### src/rtl/fetch_sequencer.sv
// -----------------------------------------------------------------------------
// fetch_sequencer
//
// Program-counter and fetch controller sitting directly in front of the
// instruction ROM. It addresses the ROM with the current pc and captures the
// returned word into an instruction register (ir). The ir is offered
// downstream over a valid/ready handshake. The sequencer supports free-run and
// single-step operation, taken branches, and a halt opcode.
//
// Optional build macro: FETCH_COUNT_EN
//   When defined, an extra output fetch_count[7:0] reports the number of
//   completed handshakes. The count saturates at 255 and is cleared by reset
//   and by a restart from HALT.
//
// Ports:
//   clk            in   system clock; all state changes on its rising edge
//   reset_n        in   synchronous, active-low reset
//   start          in   pulse: leave IDLE, or restart from HALT at address 0
//   step_mode      in   1 = single-step mode, 0 = free-run mode
//   step           in   pulse: releases one fetch while waiting in step mode
//   instr_addr     out  ROM address (always equal to pc)
//   instr_in       in   ROM read data (asynchronous, same-cycle)
//   ir             out  registered instruction
//   ir_valid       out  ir holds an instruction not yet accepted downstream
//   ir_ready       in   downstream accepts ir this cycle
//   branch_en      in   redirect pc (looked at only in the handshake cycle)
//   branch_target  in   redirect address
//   pc             out  current program counter
//   fetch_count    out  handshake count (only with FETCH_COUNT_EN)
//   halted         out  sequencer is in HALT
// -----------------------------------------------------------------------------
module fetch_sequencer #(
    parameter int         PC_W     = 3,
    parameter int         INSTR_W  = 12,
    parameter logic [2:0] HALT_OPC = 3'b111
) (
    input  logic               clk,
    input  logic               reset_n,
    input  logic               start,
    input  logic               step_mode,
    input  logic               step,
    output logic [PC_W-1:0]    instr_addr,
    input  logic [INSTR_W-1:0] instr_in,
    output logic [INSTR_W-1:0] ir,
    output logic               ir_valid,
    input  logic               ir_ready,
    input  logic               branch_en,
    input  logic [PC_W-1:0]    branch_target,
    output logic [PC_W-1:0]    pc,
`ifdef FETCH_COUNT_EN
    output logic [7:0]         fetch_count,
`endif
    output logic               halted
);

    // -------------------------------------------------------------------------
    // State encoding
    // -------------------------------------------------------------------------
    typedef enum logic [2:0] {
        S_IDLE      = 3'd0,
        S_FETCH     = 3'd1,
        S_ISSUE     = 3'd2,
        S_WAIT_STEP = 3'd3,
        S_HALT      = 3'd4
    } state_t;

    state_t               r_state;
    state_t               w_state_next;

    logic [PC_W-1:0]      r_pc;
    logic [PC_W-1:0]      w_pc_next;
    logic [INSTR_W-1:0]   r_ir;
    logic [INSTR_W-1:0]   w_ir_next;
    logic                 r_ir_valid;
    logic                 w_ir_valid_next;
    logic                 r_halted;
    logic                 w_halted_next;

    // Decoded helpers
    logic                 w_handshake;
    logic                 w_is_halt_opc;
    logic [PC_W-1:0]      w_pc_seq;
    logic                 w_restart;

    // A handshake can only occur while an instruction is being offered.
    assign w_handshake   = (r_state == S_ISSUE) && r_ir_valid && ir_ready;

    // The opcode lives in the top three bits of the instruction word.
    assign w_is_halt_opc = (r_ir[INSTR_W-1 -: 3] == HALT_OPC);

    // Sequential successor wraps naturally at 2^PC_W.
    assign w_pc_seq      = r_pc + PC_W'(1);

    // A start pulse only has meaning from IDLE or HALT; this one is the
    // restart case, which also rewinds pc and the optional counter.
    assign w_restart     = (r_state == S_HALT) && start;

    // -------------------------------------------------------------------------
    // Next-state and datapath update logic
    // -------------------------------------------------------------------------
    always_comb begin
        w_state_next    = r_state;
        w_pc_next       = r_pc;
        w_ir_next       = r_ir;
        w_ir_valid_next = r_ir_valid;
        w_halted_next   = r_halted;

        case (r_state)
            S_IDLE: begin
                // step is deliberately not looked at here; start alone leaves
                // IDLE, so start+step together behaves exactly like start.
                if (start) begin
                    w_state_next = S_FETCH;
                end
            end

            S_FETCH: begin
                // The ROM read is asynchronous, so the word for the current
                // pc is already on instr_in in this cycle.
                w_ir_next       = instr_in;
                w_ir_valid_next = 1'b1;
                w_state_next    = S_ISSUE;
            end

            S_ISSUE: begin
                // Without a handshake everything is held, keeping ir and
                // ir_valid stable for the consumer.
                if (w_handshake) begin
                    w_ir_valid_next = 1'b0;
                    if (w_is_halt_opc) begin
                        // pc stays on the halt instruction for inspection.
                        w_halted_next = 1'b1;
                        w_state_next  = S_HALT;
                    end else begin
                        w_pc_next    = branch_en ? branch_target : w_pc_seq;
                        w_state_next = step_mode ? S_WAIT_STEP : S_FETCH;
                    end
                end
            end

            S_WAIT_STEP: begin
                // Dropping step_mode while parked here resumes free-run.
                if (step || !step_mode) begin
                    w_state_next = S_FETCH;
                end
            end

            S_HALT: begin
                if (start) begin
                    w_pc_next     = '0;
                    w_halted_next = 1'b0;
                    w_state_next  = S_FETCH;
                end
            end

            default: begin
                // Unreachable encodings fall back to a clean idle.
                w_state_next    = S_IDLE;
                w_pc_next       = '0;
                w_ir_valid_next = 1'b0;
                w_halted_next   = 1'b0;
            end
        endcase
    end

    // -------------------------------------------------------------------------
    // State registers (reset overrides everything, including a handshake
    // happening in the same cycle)
    // -------------------------------------------------------------------------
    always_ff @(posedge clk) begin
        if (!reset_n) begin
            r_state    <= S_IDLE;
            r_pc       <= '0;
            r_ir       <= '0;
            r_ir_valid <= 1'b0;
            r_halted   <= 1'b0;
        end else begin
            r_state    <= w_state_next;
            r_pc       <= w_pc_next;
            r_ir       <= w_ir_next;
            r_ir_valid <= w_ir_valid_next;
            r_halted   <= w_halted_next;
        end
    end

`ifdef FETCH_COUNT_EN
    // -------------------------------------------------------------------------
    // Handshake counter: saturating, cleared by reset and by restart.
    // A halt instruction's handshake is counted like any other.
    // -------------------------------------------------------------------------
    logic [7:0] r_fetch_count;
    logic [7:0] w_fetch_count_next;

    always_comb begin
        w_fetch_count_next = r_fetch_count;
        if (w_restart) begin
            w_fetch_count_next = 8'd0;
        end else if (w_handshake && (r_fetch_count != 8'hFF)) begin
            w_fetch_count_next = r_fetch_count + 8'd1;
        end
    end

    always_ff @(posedge clk) begin
        if (!reset_n) begin
            r_fetch_count <= 8'd0;
        end else begin
            r_fetch_count <= w_fetch_count_next;
        end
    end

    assign fetch_count = r_fetch_count;
`endif

    // -------------------------------------------------------------------------
    // Outputs
    // -------------------------------------------------------------------------
    assign instr_addr = r_pc;
    assign pc         = r_pc;
    assign ir         = r_ir;
    assign ir_valid   = r_ir_valid;
    assign halted     = r_halted;

endmodule

### config.mk
export PLATFORM = asap7
export DESIGN_NAME = fetch_sequencer
export DESIGN_NICKNAME = d
export VERILOG_FILES = /design/src/rtl/fetch_sequencer.sv
export SDC_FILE = /design/constraint.sdc
export NUM_CORES = 1
export LEC_CHECK = 0
export BUFFER_PORTS_ARGS = -buffer_cell BUFx4_ASAP7_75t_R
export CAP_MARGIN = 0
export CORE_MARGIN = 1.5
export CORE_UTILIZATION = 41
export CORNER = BC
export CTS_CLUSTER_SIZE = 16
export DETAILED_ROUTE_END_ITERATION = 7
export PLACE_DENSITY_LB_ADDON = 0.12
export SYNTH_ARGS = -nofsm -noshare
export SYNTH_HDL_FRONTEND = slang
export SYNTH_SLANG_ARGS = --single-unit
export TNS_END_PERCENT = 100
### constraint.sdc
# times in ps, capacitances in fF
create_clock -name clk -period 290 [get_ports clk]
set_input_delay 43.5 -clock clk [delete_from_list [all_inputs] [get_ports clk]]
set_output_delay 43.5 -clock clk [all_outputs]
set_load 10 [all_outputs]
### asap7_excerpts/config.mk
# From asap7/config.mk (excerpt)
# A value set with ?= is a default, which the design's own settings replace.
export DONT_USE_CELLS          = *x1p*_ASAP7* *xp*_ASAP7*
export DONT_USE_CELLS          += SDF* ICG*
export IO_PLACER_H             ?= M4
export IO_PLACER_V             ?= M5
export PLACE_DENSITY ?= 0.60
export MIN_ROUTING_LAYER       ?= M2
export MIN_CLK_ROUTING_LAYER   ?= M4
export MAX_ROUTING_LAYER       ?= M7
### asap7_excerpts/tech.lef
# From asap7/lef/asap7_tech_1x_201209.lef (excerpt)
LAYER M2
  TYPE ROUTING ;
  DIRECTION HORIZONTAL ;
  WIDTH 0.018 ;
  PITCH 0.045 0.036 ;
END M2
LAYER M3
  TYPE ROUTING ;
  DIRECTION VERTICAL ;
  PITCH 0.036 ;
  WIDTH 0.018 ;
END M3
LAYER M4
  TYPE ROUTING ;
  DIRECTION HORIZONTAL ;
  PITCH 0.048 ;
  WIDTH 0.024 ;
END M4
LAYER M5
  TYPE ROUTING ;
  DIRECTION VERTICAL ;
  PITCH 0.048 ;
  WIDTH 0.024 ;
END M5
LAYER M6
  TYPE ROUTING ;
  DIRECTION HORIZONTAL ;
  PITCH 0.064 ;
  WIDTH 0.032 ;
END M6
LAYER M7
  TYPE ROUTING ;
  DIRECTION VERTICAL ;
  PITCH 0.064 ;
  WIDTH 0.032 ;
  TYPE ROUTING ;
  DIRECTION VERTICAL ;
END M7
# From asap7/lef/asap7sc7p5t_28_R_1x_220121a.lef (excerpt)
SITE asap7sc7p5t
  CLASS CORE ;
  SIZE 0.054 BY 0.270 ;
END asap7sc7p5t
### asap7_excerpts/setRC.tcl
# From asap7/setRC.tcl (excerpt)
# kohm/um and fF/um, for estimates until the routed wires are extracted.
set_layer_rc -layer M2 -resistance 4.62311E-02 -capacitance 1.84542E-01
set_layer_rc -layer M3 -resistance 3.63251E-02 -capacitance 1.53955E-01
set_layer_rc -layer M4 -resistance 2.03083E-02 -capacitance 1.89434E-01
set_layer_rc -layer M5 -resistance 1.93005E-02 -capacitance 1.71593E-01
set_layer_rc -layer M6 -resistance 1.18619E-02 -capacitance 1.76146E-01
set_layer_rc -layer M7 -resistance 1.25311E-02 -capacitance 1.47030E-01
set_wire_rc -signal -resistance 3.23151E-02 -capacitance 1.73323E-01
set_wire_rc -clock -resistance 5.13971E-02 -capacitance 1.44549E-01
### asap7_excerpts/cells.lib
/* Excerpt of the cell library that the flow read, with its values unchanged. It holds, for a
   selection of cell families, the type with the most total area after synthesis. Some cells of the
   worst setup path after synthesis are included. Delay tables are given for some arcs of that path,
   cut to the rows and columns near its slews and loads. Units and nominal conditions, the same in
   each file, are given once. Other cells, attributes and tables are omitted. */
/* asap7/lib/NLDM/asap7sc7p5t_INVBUF_RVT_FF_nldm_220122.lib.gz */
library (asap7sc7p5t_INVBUF_RVT_FF_nldm_211120) {
  delay_model : table_lookup;
  capacitive_load_unit (1,ff);
  leakage_power_unit : "1pW";
  time_unit : "1ps";
  voltage_unit : "1V";
  input_threshold_pct_fall : 50;
  input_threshold_pct_rise : 50;
  nom_temperature : 0;
  nom_voltage : 0.77;
  output_threshold_pct_fall : 50;
  output_threshold_pct_rise : 50;
  slew_lower_threshold_pct_fall : 10;
  slew_lower_threshold_pct_rise : 10;
  slew_upper_threshold_pct_fall : 90;
  slew_upper_threshold_pct_rise : 90;
  operating_conditions (PVT_0P77V_0C) {
    process : 1;
    temperature : 0;
    voltage : 0.77;
  }
  lu_table_template (delay_template_7x7_x1) {
    variable_1 : input_net_transition;
    variable_2 : total_output_net_capacitance;
  }
  cell (BUFx2_ASAP7_75t_R) {
    area : 0.0729;
    pin (Y) {
      direction : output;
      function : "A";
      timing () {
        related_pin : "A";
        timing_sense : positive_unate;
        timing_type : combinational;
        cell_rise (delay_template_7x7_x1) {
          index_1 ("40, 80");
          index_2 ("5.76, 11.52");
          values ( \
            "27.2907, 35.1222", \
            "32.3042, 40.0777" \
          );
        }
      }
    }
    pin (A) {
      direction : input;
      capacitance : 0.577042;
    }
  }
  cell (BUFx6f_ASAP7_75t_R) {
    area : 0.1458;
    leakage_power () {
      value : 260.93;
    }
    pin (Y) {
      direction : output;
      function : "A";
    }
    pin (A) {
      direction : input;
      capacitance : 1.33316;
    }
  }
  cell (INVx1_ASAP7_75t_R) {
    area : 0.04374;
    leakage_power () {
      value : 32.6162;
    }
    pin (Y) {
      direction : output;
      function : "!A";
      timing () {
        related_pin : "A";
        timing_sense : negative_unate;
        timing_type : combinational;
        cell_rise (delay_template_7x7_x1) {
          index_1 ("10, 20, 40");
          index_2 ("5.76, 11.52, 23.04");
          values ( \
            "20.1878, 35.2695, 65.3812", \
            "23.6779, 38.7117, 68.7532", \
            "30.6086, 45.8807, 76.0423" \
          );
        }
      }
    }
    pin (A) {
      direction : input;
      capacitance : 0.683716;
    }
  }
}
/* asap7/lib/NLDM/asap7sc7p5t_OA_RVT_FF_nldm_211120.lib.gz */
library (asap7sc7p5t_OA_RVT_FF_nldm_211120) {
  cell (OA211x2_ASAP7_75t_R) {
    area : 0.11664;
    leakage_power () {
      value : 109.87;
    }
    pin (Y) {
      direction : output;
      function : "(A1 * B * C) + (A2 * B * C)";
    }
    pin (A1) {
      direction : input;
      capacitance : 0.541166;
    }
    pin (A2) {
      direction : input;
      capacitance : 0.570419;
    }
    pin (B) {
      direction : input;
      capacitance : 0.437017;
    }
    pin (C) {
      direction : input;
      capacitance : 0.447261;
    }
  }
}
/* asap7/lib/NLDM/asap7sc7p5t_SIMPLE_RVT_FF_nldm_211120.lib.gz */
library (asap7sc7p5t_SIMPLE_RVT_FF_nldm_250407) {
  cell (NAND2x1_ASAP7_75t_R) {
    area : 0.08748;
    cell_leakage_power : 73.0228;
    leakage_power () {
      value : 73.0228;
    }
    pin (Y) {
      direction : output;
      function : "(!A) + (!B)";
    }
    pin (A) {
      direction : input;
      capacitance : 1.07898;
    }
    pin (B) {
      direction : input;
      capacitance : 1.08055;
    }
  }
}
/* asap7/lib/NLDM/asap7sc7p5t_SEQ_RVT_FF_nldm_220123.lib */
library (asap7sc7p5t_SEQ_RVT_FF_nldm_220123) {
  lu_table_template (delay_template_7x7) {
    variable_1 : input_net_transition;
    variable_2 : total_output_net_capacitance;
  }
  cell (DFFHQNx1_ASAP7_75t_R) {
    area : 0.2916;
    leakage_power () {
      value : 150.698;
    }
    pin (QN) {
      direction : output;
      function : "IQN";
      timing () {
        related_pin : "CLK";
        timing_sense : non_unate;
        timing_type : rising_edge;
        cell_fall (delay_template_7x7) {
          index_1 ("5, 10");
          index_2 ("1.44, 2.88, 5.76");
          values ( \
            "35.789, 41.5655, 50.4255", \
            "37.3171, 43.095, 51.954" \
          );
        }
      }
    }
    pin (CLK) {
      direction : input;
      capacitance : 0.52201;
    }
    pin (D) {
      direction : input;
      capacitance : 0.62135;
    }
    ff (IQN,IQNN) {
      clocked_on : "CLK";
      next_state : "!D";
    }
  }
}
== The excerpt's cells in the synthesized netlist ==
{| class="wikitable"
|+ Cells by type
! cell type !! count !! area of all instances (µm²)
|-
| DFFHQNx1 || 20 || 5.832
|-
| OA211x2 || 16 || 1.866
|-
| NAND2x1 || 17 || 1.487
|-
| INVx1 || 21 || 0.919
|-
| BUFx6f || 4 || 0.583
|-
| BUFx2 || 4 || 0.292
|-
| types not in the excerpt (19) || 42 || 4.578
|-
| all cells || 124 || 15.557
|}

== Cell delays on the worst setup path before layout ==
Ideal clock, no wire load.

* Kind: register -> output
* Launch clock arrival: 0.0 ps

{| class="wikitable"
|+ Arc by arc
! cell type !! pins !! edges !! slew at the input (ps) !! output load (fF) !! cell delay (ps) !! arrival at the output (ps)
|-
| DFFHQNx1 || CLK to QN || rise to fall || 0.0 || 4.44 || 44.8 || 44.8
|-
| INVx1 || A to Y || fall to rise || 32.1 || 10.58 || 40.5 || 85.4
|-
| BUFx2 || A to Y || rise to rise || 66.4 || 10.00 || 36.3 || 121.7
|}

* Data arrival time: 121.7 ps
* Required time: 246.5 ps
* Path slack: 124.8 ps

==> results by group <==
Run status
  • Status: complete, no violations

Yosys
  • Register area share after synthesis: 0.375
  • Synth Warn #: 1
  • Post-synthesis async set-or-reset flop share: 0
  • Seq cells post-synth: 20
  • Post-Synthesis Cells: 124
  • Mean Syn Cell Area: ~0.13 µm²
  • Synth unique cells: 25
  • Main flop type after synthesis: DFFHQNx1
  • Cell area after synthesis: 15.6 µm²
  • Post-Syn Nets: 146

CTS
  • Htree depth: 1
  • CTS tree: done
  • Post-CTS Hold Fix Bufs: 0
  • Worst skew pair latency: 35 ps
  • CTS Buffer Depth: 2
  • CTS clk-pin slew, worst paths: 26 ps
  • Post-cts sizing count: 0
  • Clock Sinks: 20
  • Postcts setup bufs: 0
  • Root buf cell: BUFx2
  • TritonCTS Buffers: 3

Drt
  • Wire length on M3: around 140 µm
  • Routed WL: 317 µm
  • Wire per inst: 1.55 µm
  • Final ANT Viol Nets: 0
  • # DRC: 0
  • Vias/cell: about 6
  • Routed via count: 1199
  • 1st-iter DRT viols: 23
  • DR pass1 iterations: 2
  • M2 WL: 125 µm
  • WL M4: 32 µm

Setup path
  • CP Max Fanout: 26
  • Req. time, crit path: 317 ps
  • Worst Setup Start Kind: register
  • Critical Path Sink Type: register
  • CP Data Arrival Time: ~240 ps
  • WS Path Type: register to register

Timing
  • RSZ-0062 raised after global routing: false
  • Clock Skews: 2.54 ps
  • Max_slew headroom: 0.497
  • Pins Over Slew Limit: 0
  • Worst slew pin tran: 161 ps
  • Final setup fails: 0
  • Hold slack: 31.4 ps
  • Sum of negative setup slack: 0 ps
  • Max Fclk: 4.77 GHz
  • Final hold vios: 0
  • Final worst slack: 80.6 ps
  • Fin crit period: ~210 ps
  • Period utilisation layout: 0.722

Global route
  • Vias in the first global route: 1162
  • Global Route Usage Sum: 0.0465
  • Pin count of the biggest net entering global routing: 27
  • GR Util M3: 0.0804
  • Busiest grt layer: M2
  • First-pass GRT wire length: 523 µm
  • GR Layer Usage M2: 0.0935
  • Grt M4 use: 0.0295
  • Overflow after GRT: 0

Floorplanning
  • Io pins: 42
  • Die W: between 9 and 10 µm
  • # rows: 22
  • Initial cell density of the core: 0.429
  • Die Ht: 9.16 µm
  • Die area: 83.9 µm²
  • Core Region: around 36 µm²

Placed design
  • Port Buffers: 41
  • Routability cong.: 0.495
  • Placed wire-length estimate: 250 µm
  • Pre-CTS WS: approximately 82 ps

Power
  • Static leakage: 12.7 nW
  • Worst VDD drop: 4550 µV
  • Pwr Total: 0.000519 W
  • Power Density: roughly 26000 nW/µm²

Run
  • Max_cap viols: 0

Finish
  • Antenna fix cells: 0
  • Share of cells above drive strength 1: 0.481
  • Layout area overhead: 29.7%
  • Nets: 183

Worst hold path
  • Hold Path Class: primary input to register
==> synthesized netlist by cell type, types with 4 or more instances <==
library cell | number | area [µm²]
OA211x2 | 16 | 1.87
BUFx2 | 4 | 0.292
OR3x1 | 5 | 0.437
BUFx6f | 4 | 0.583
DFFHQNx1 | 20 | 5.83
OA21x2 | 7 | 0.714
INVx1 | 21 | 0.919
AO21x1 | 6 | 0.525
OAI21x1 | 4 | 0.467
NAND2x1 | 17 | 1.49
==> path summary, 6_finish.rpt <==
path / endpoint / startpoint / slack [ps] / cells past startpoint
setup / recovery: ir[6] / r_state[2] / 81 / 4
hold / removal: ir[0] / instr_in[0] / 31 / 2
setup reg to reg: ir[6] / r_state[2] / 81 / 4
hold reg to reg: ir_valid / ir_valid / 49 / 2
==> worst max-delay path, cell delays in order, from the launching register on <==
cell and delay [ps]:
DFFHQNx1 64, INVx5 9, OR3x1 76, NAND2x1 23, OA211x2 22
==> sequential cells by signal, indices dropped and copies added, names as in the netlist <==
name	cells
ir	12
instr_addr	3
r_state	3
halted	1
ir_valid	1
==> cells in the final DEF, fill, tap and decap left out <==
| cell | n |
|---|---|
| AND4x1 | 2 |
| AND4x2 | 2 |
| AND5x2 | 1 |
| OR2x2 | 2 |
| AO21x1 | 6 |
| NAND2x1 | 17 |
| AND2x2 | 1 |
| OR3x1 | 5 |
| AOI21x1 | 1 |
| AND3x1 | 2 |
| OR4x1 | 1 |
| INVx5 | 1 |
| INVx1 | 21 |
| OA21x2 | 7 |
| OAI22x1 | 1 |
| BUFx4 | 41 |
| OAI21x1 | 4 |
| BUFx2 | 3 |
| DFFHQNx1 | 20 |
| INVx2 | 1 |
| NOR3x1 | 2 |
| OA211x2 | 16 |
| INVx3 | 2 |
| NOR2x1 | 1 |
==> power breakdown <==
group | leakage (nW) | internal (W) | switching (W)
clock | 0.179 | 0.0000161 | 0.0000343
combinational | 9.26 | 0.000120 | 0.000165
sequential | 3.26 | 0.000155 | 0.0000292
==> logic make-up after synthesis <==
| kind of cell | count (synthesis) | share of synthesized area |
|---|---|---|
| AO/OA/AOI/OAI | 35 | 0.246 |
| buffers and inverters | 33 | 0.147 |
| flip-flops | 20 | 0.375 |
| AND/OR/NAND/NOR | 36 | 0.231 |
==> stage by stage <==
stage / area (µm²) / utilization / std cells
finish: 20.2 / 0.557 / 204
global route: 20.2 / 0.557 / 204
CTS: 20.2 / 0.557 / 204
detailed placement: 19.9 / 0.549 / 200
global placement: 19.9 / 0.549 / 200
floorplan: 15.6 / - / 124
==> routing by layer <==
metal / up-vias / part of all wire
M7: - / 0
M6: 0 / 0
M5: 0 / 0.069
M4: 27 / 0.10
M3: 70 / 0.43
M2: 618 / 0.39
M1: 484 / -
==> final cells by class <==
class                      instances  area [µm²]
clock buffer                       3       0.219
clock inverter                     1      0.0729
fill                             209        16.1
inverter                          24        1.15
multi-input combinational         71        7.44
sequential                        20        5.83
tap                               44        1.28
timing repair buffer              41        4.18
Power figures use the tool's default switching activity.
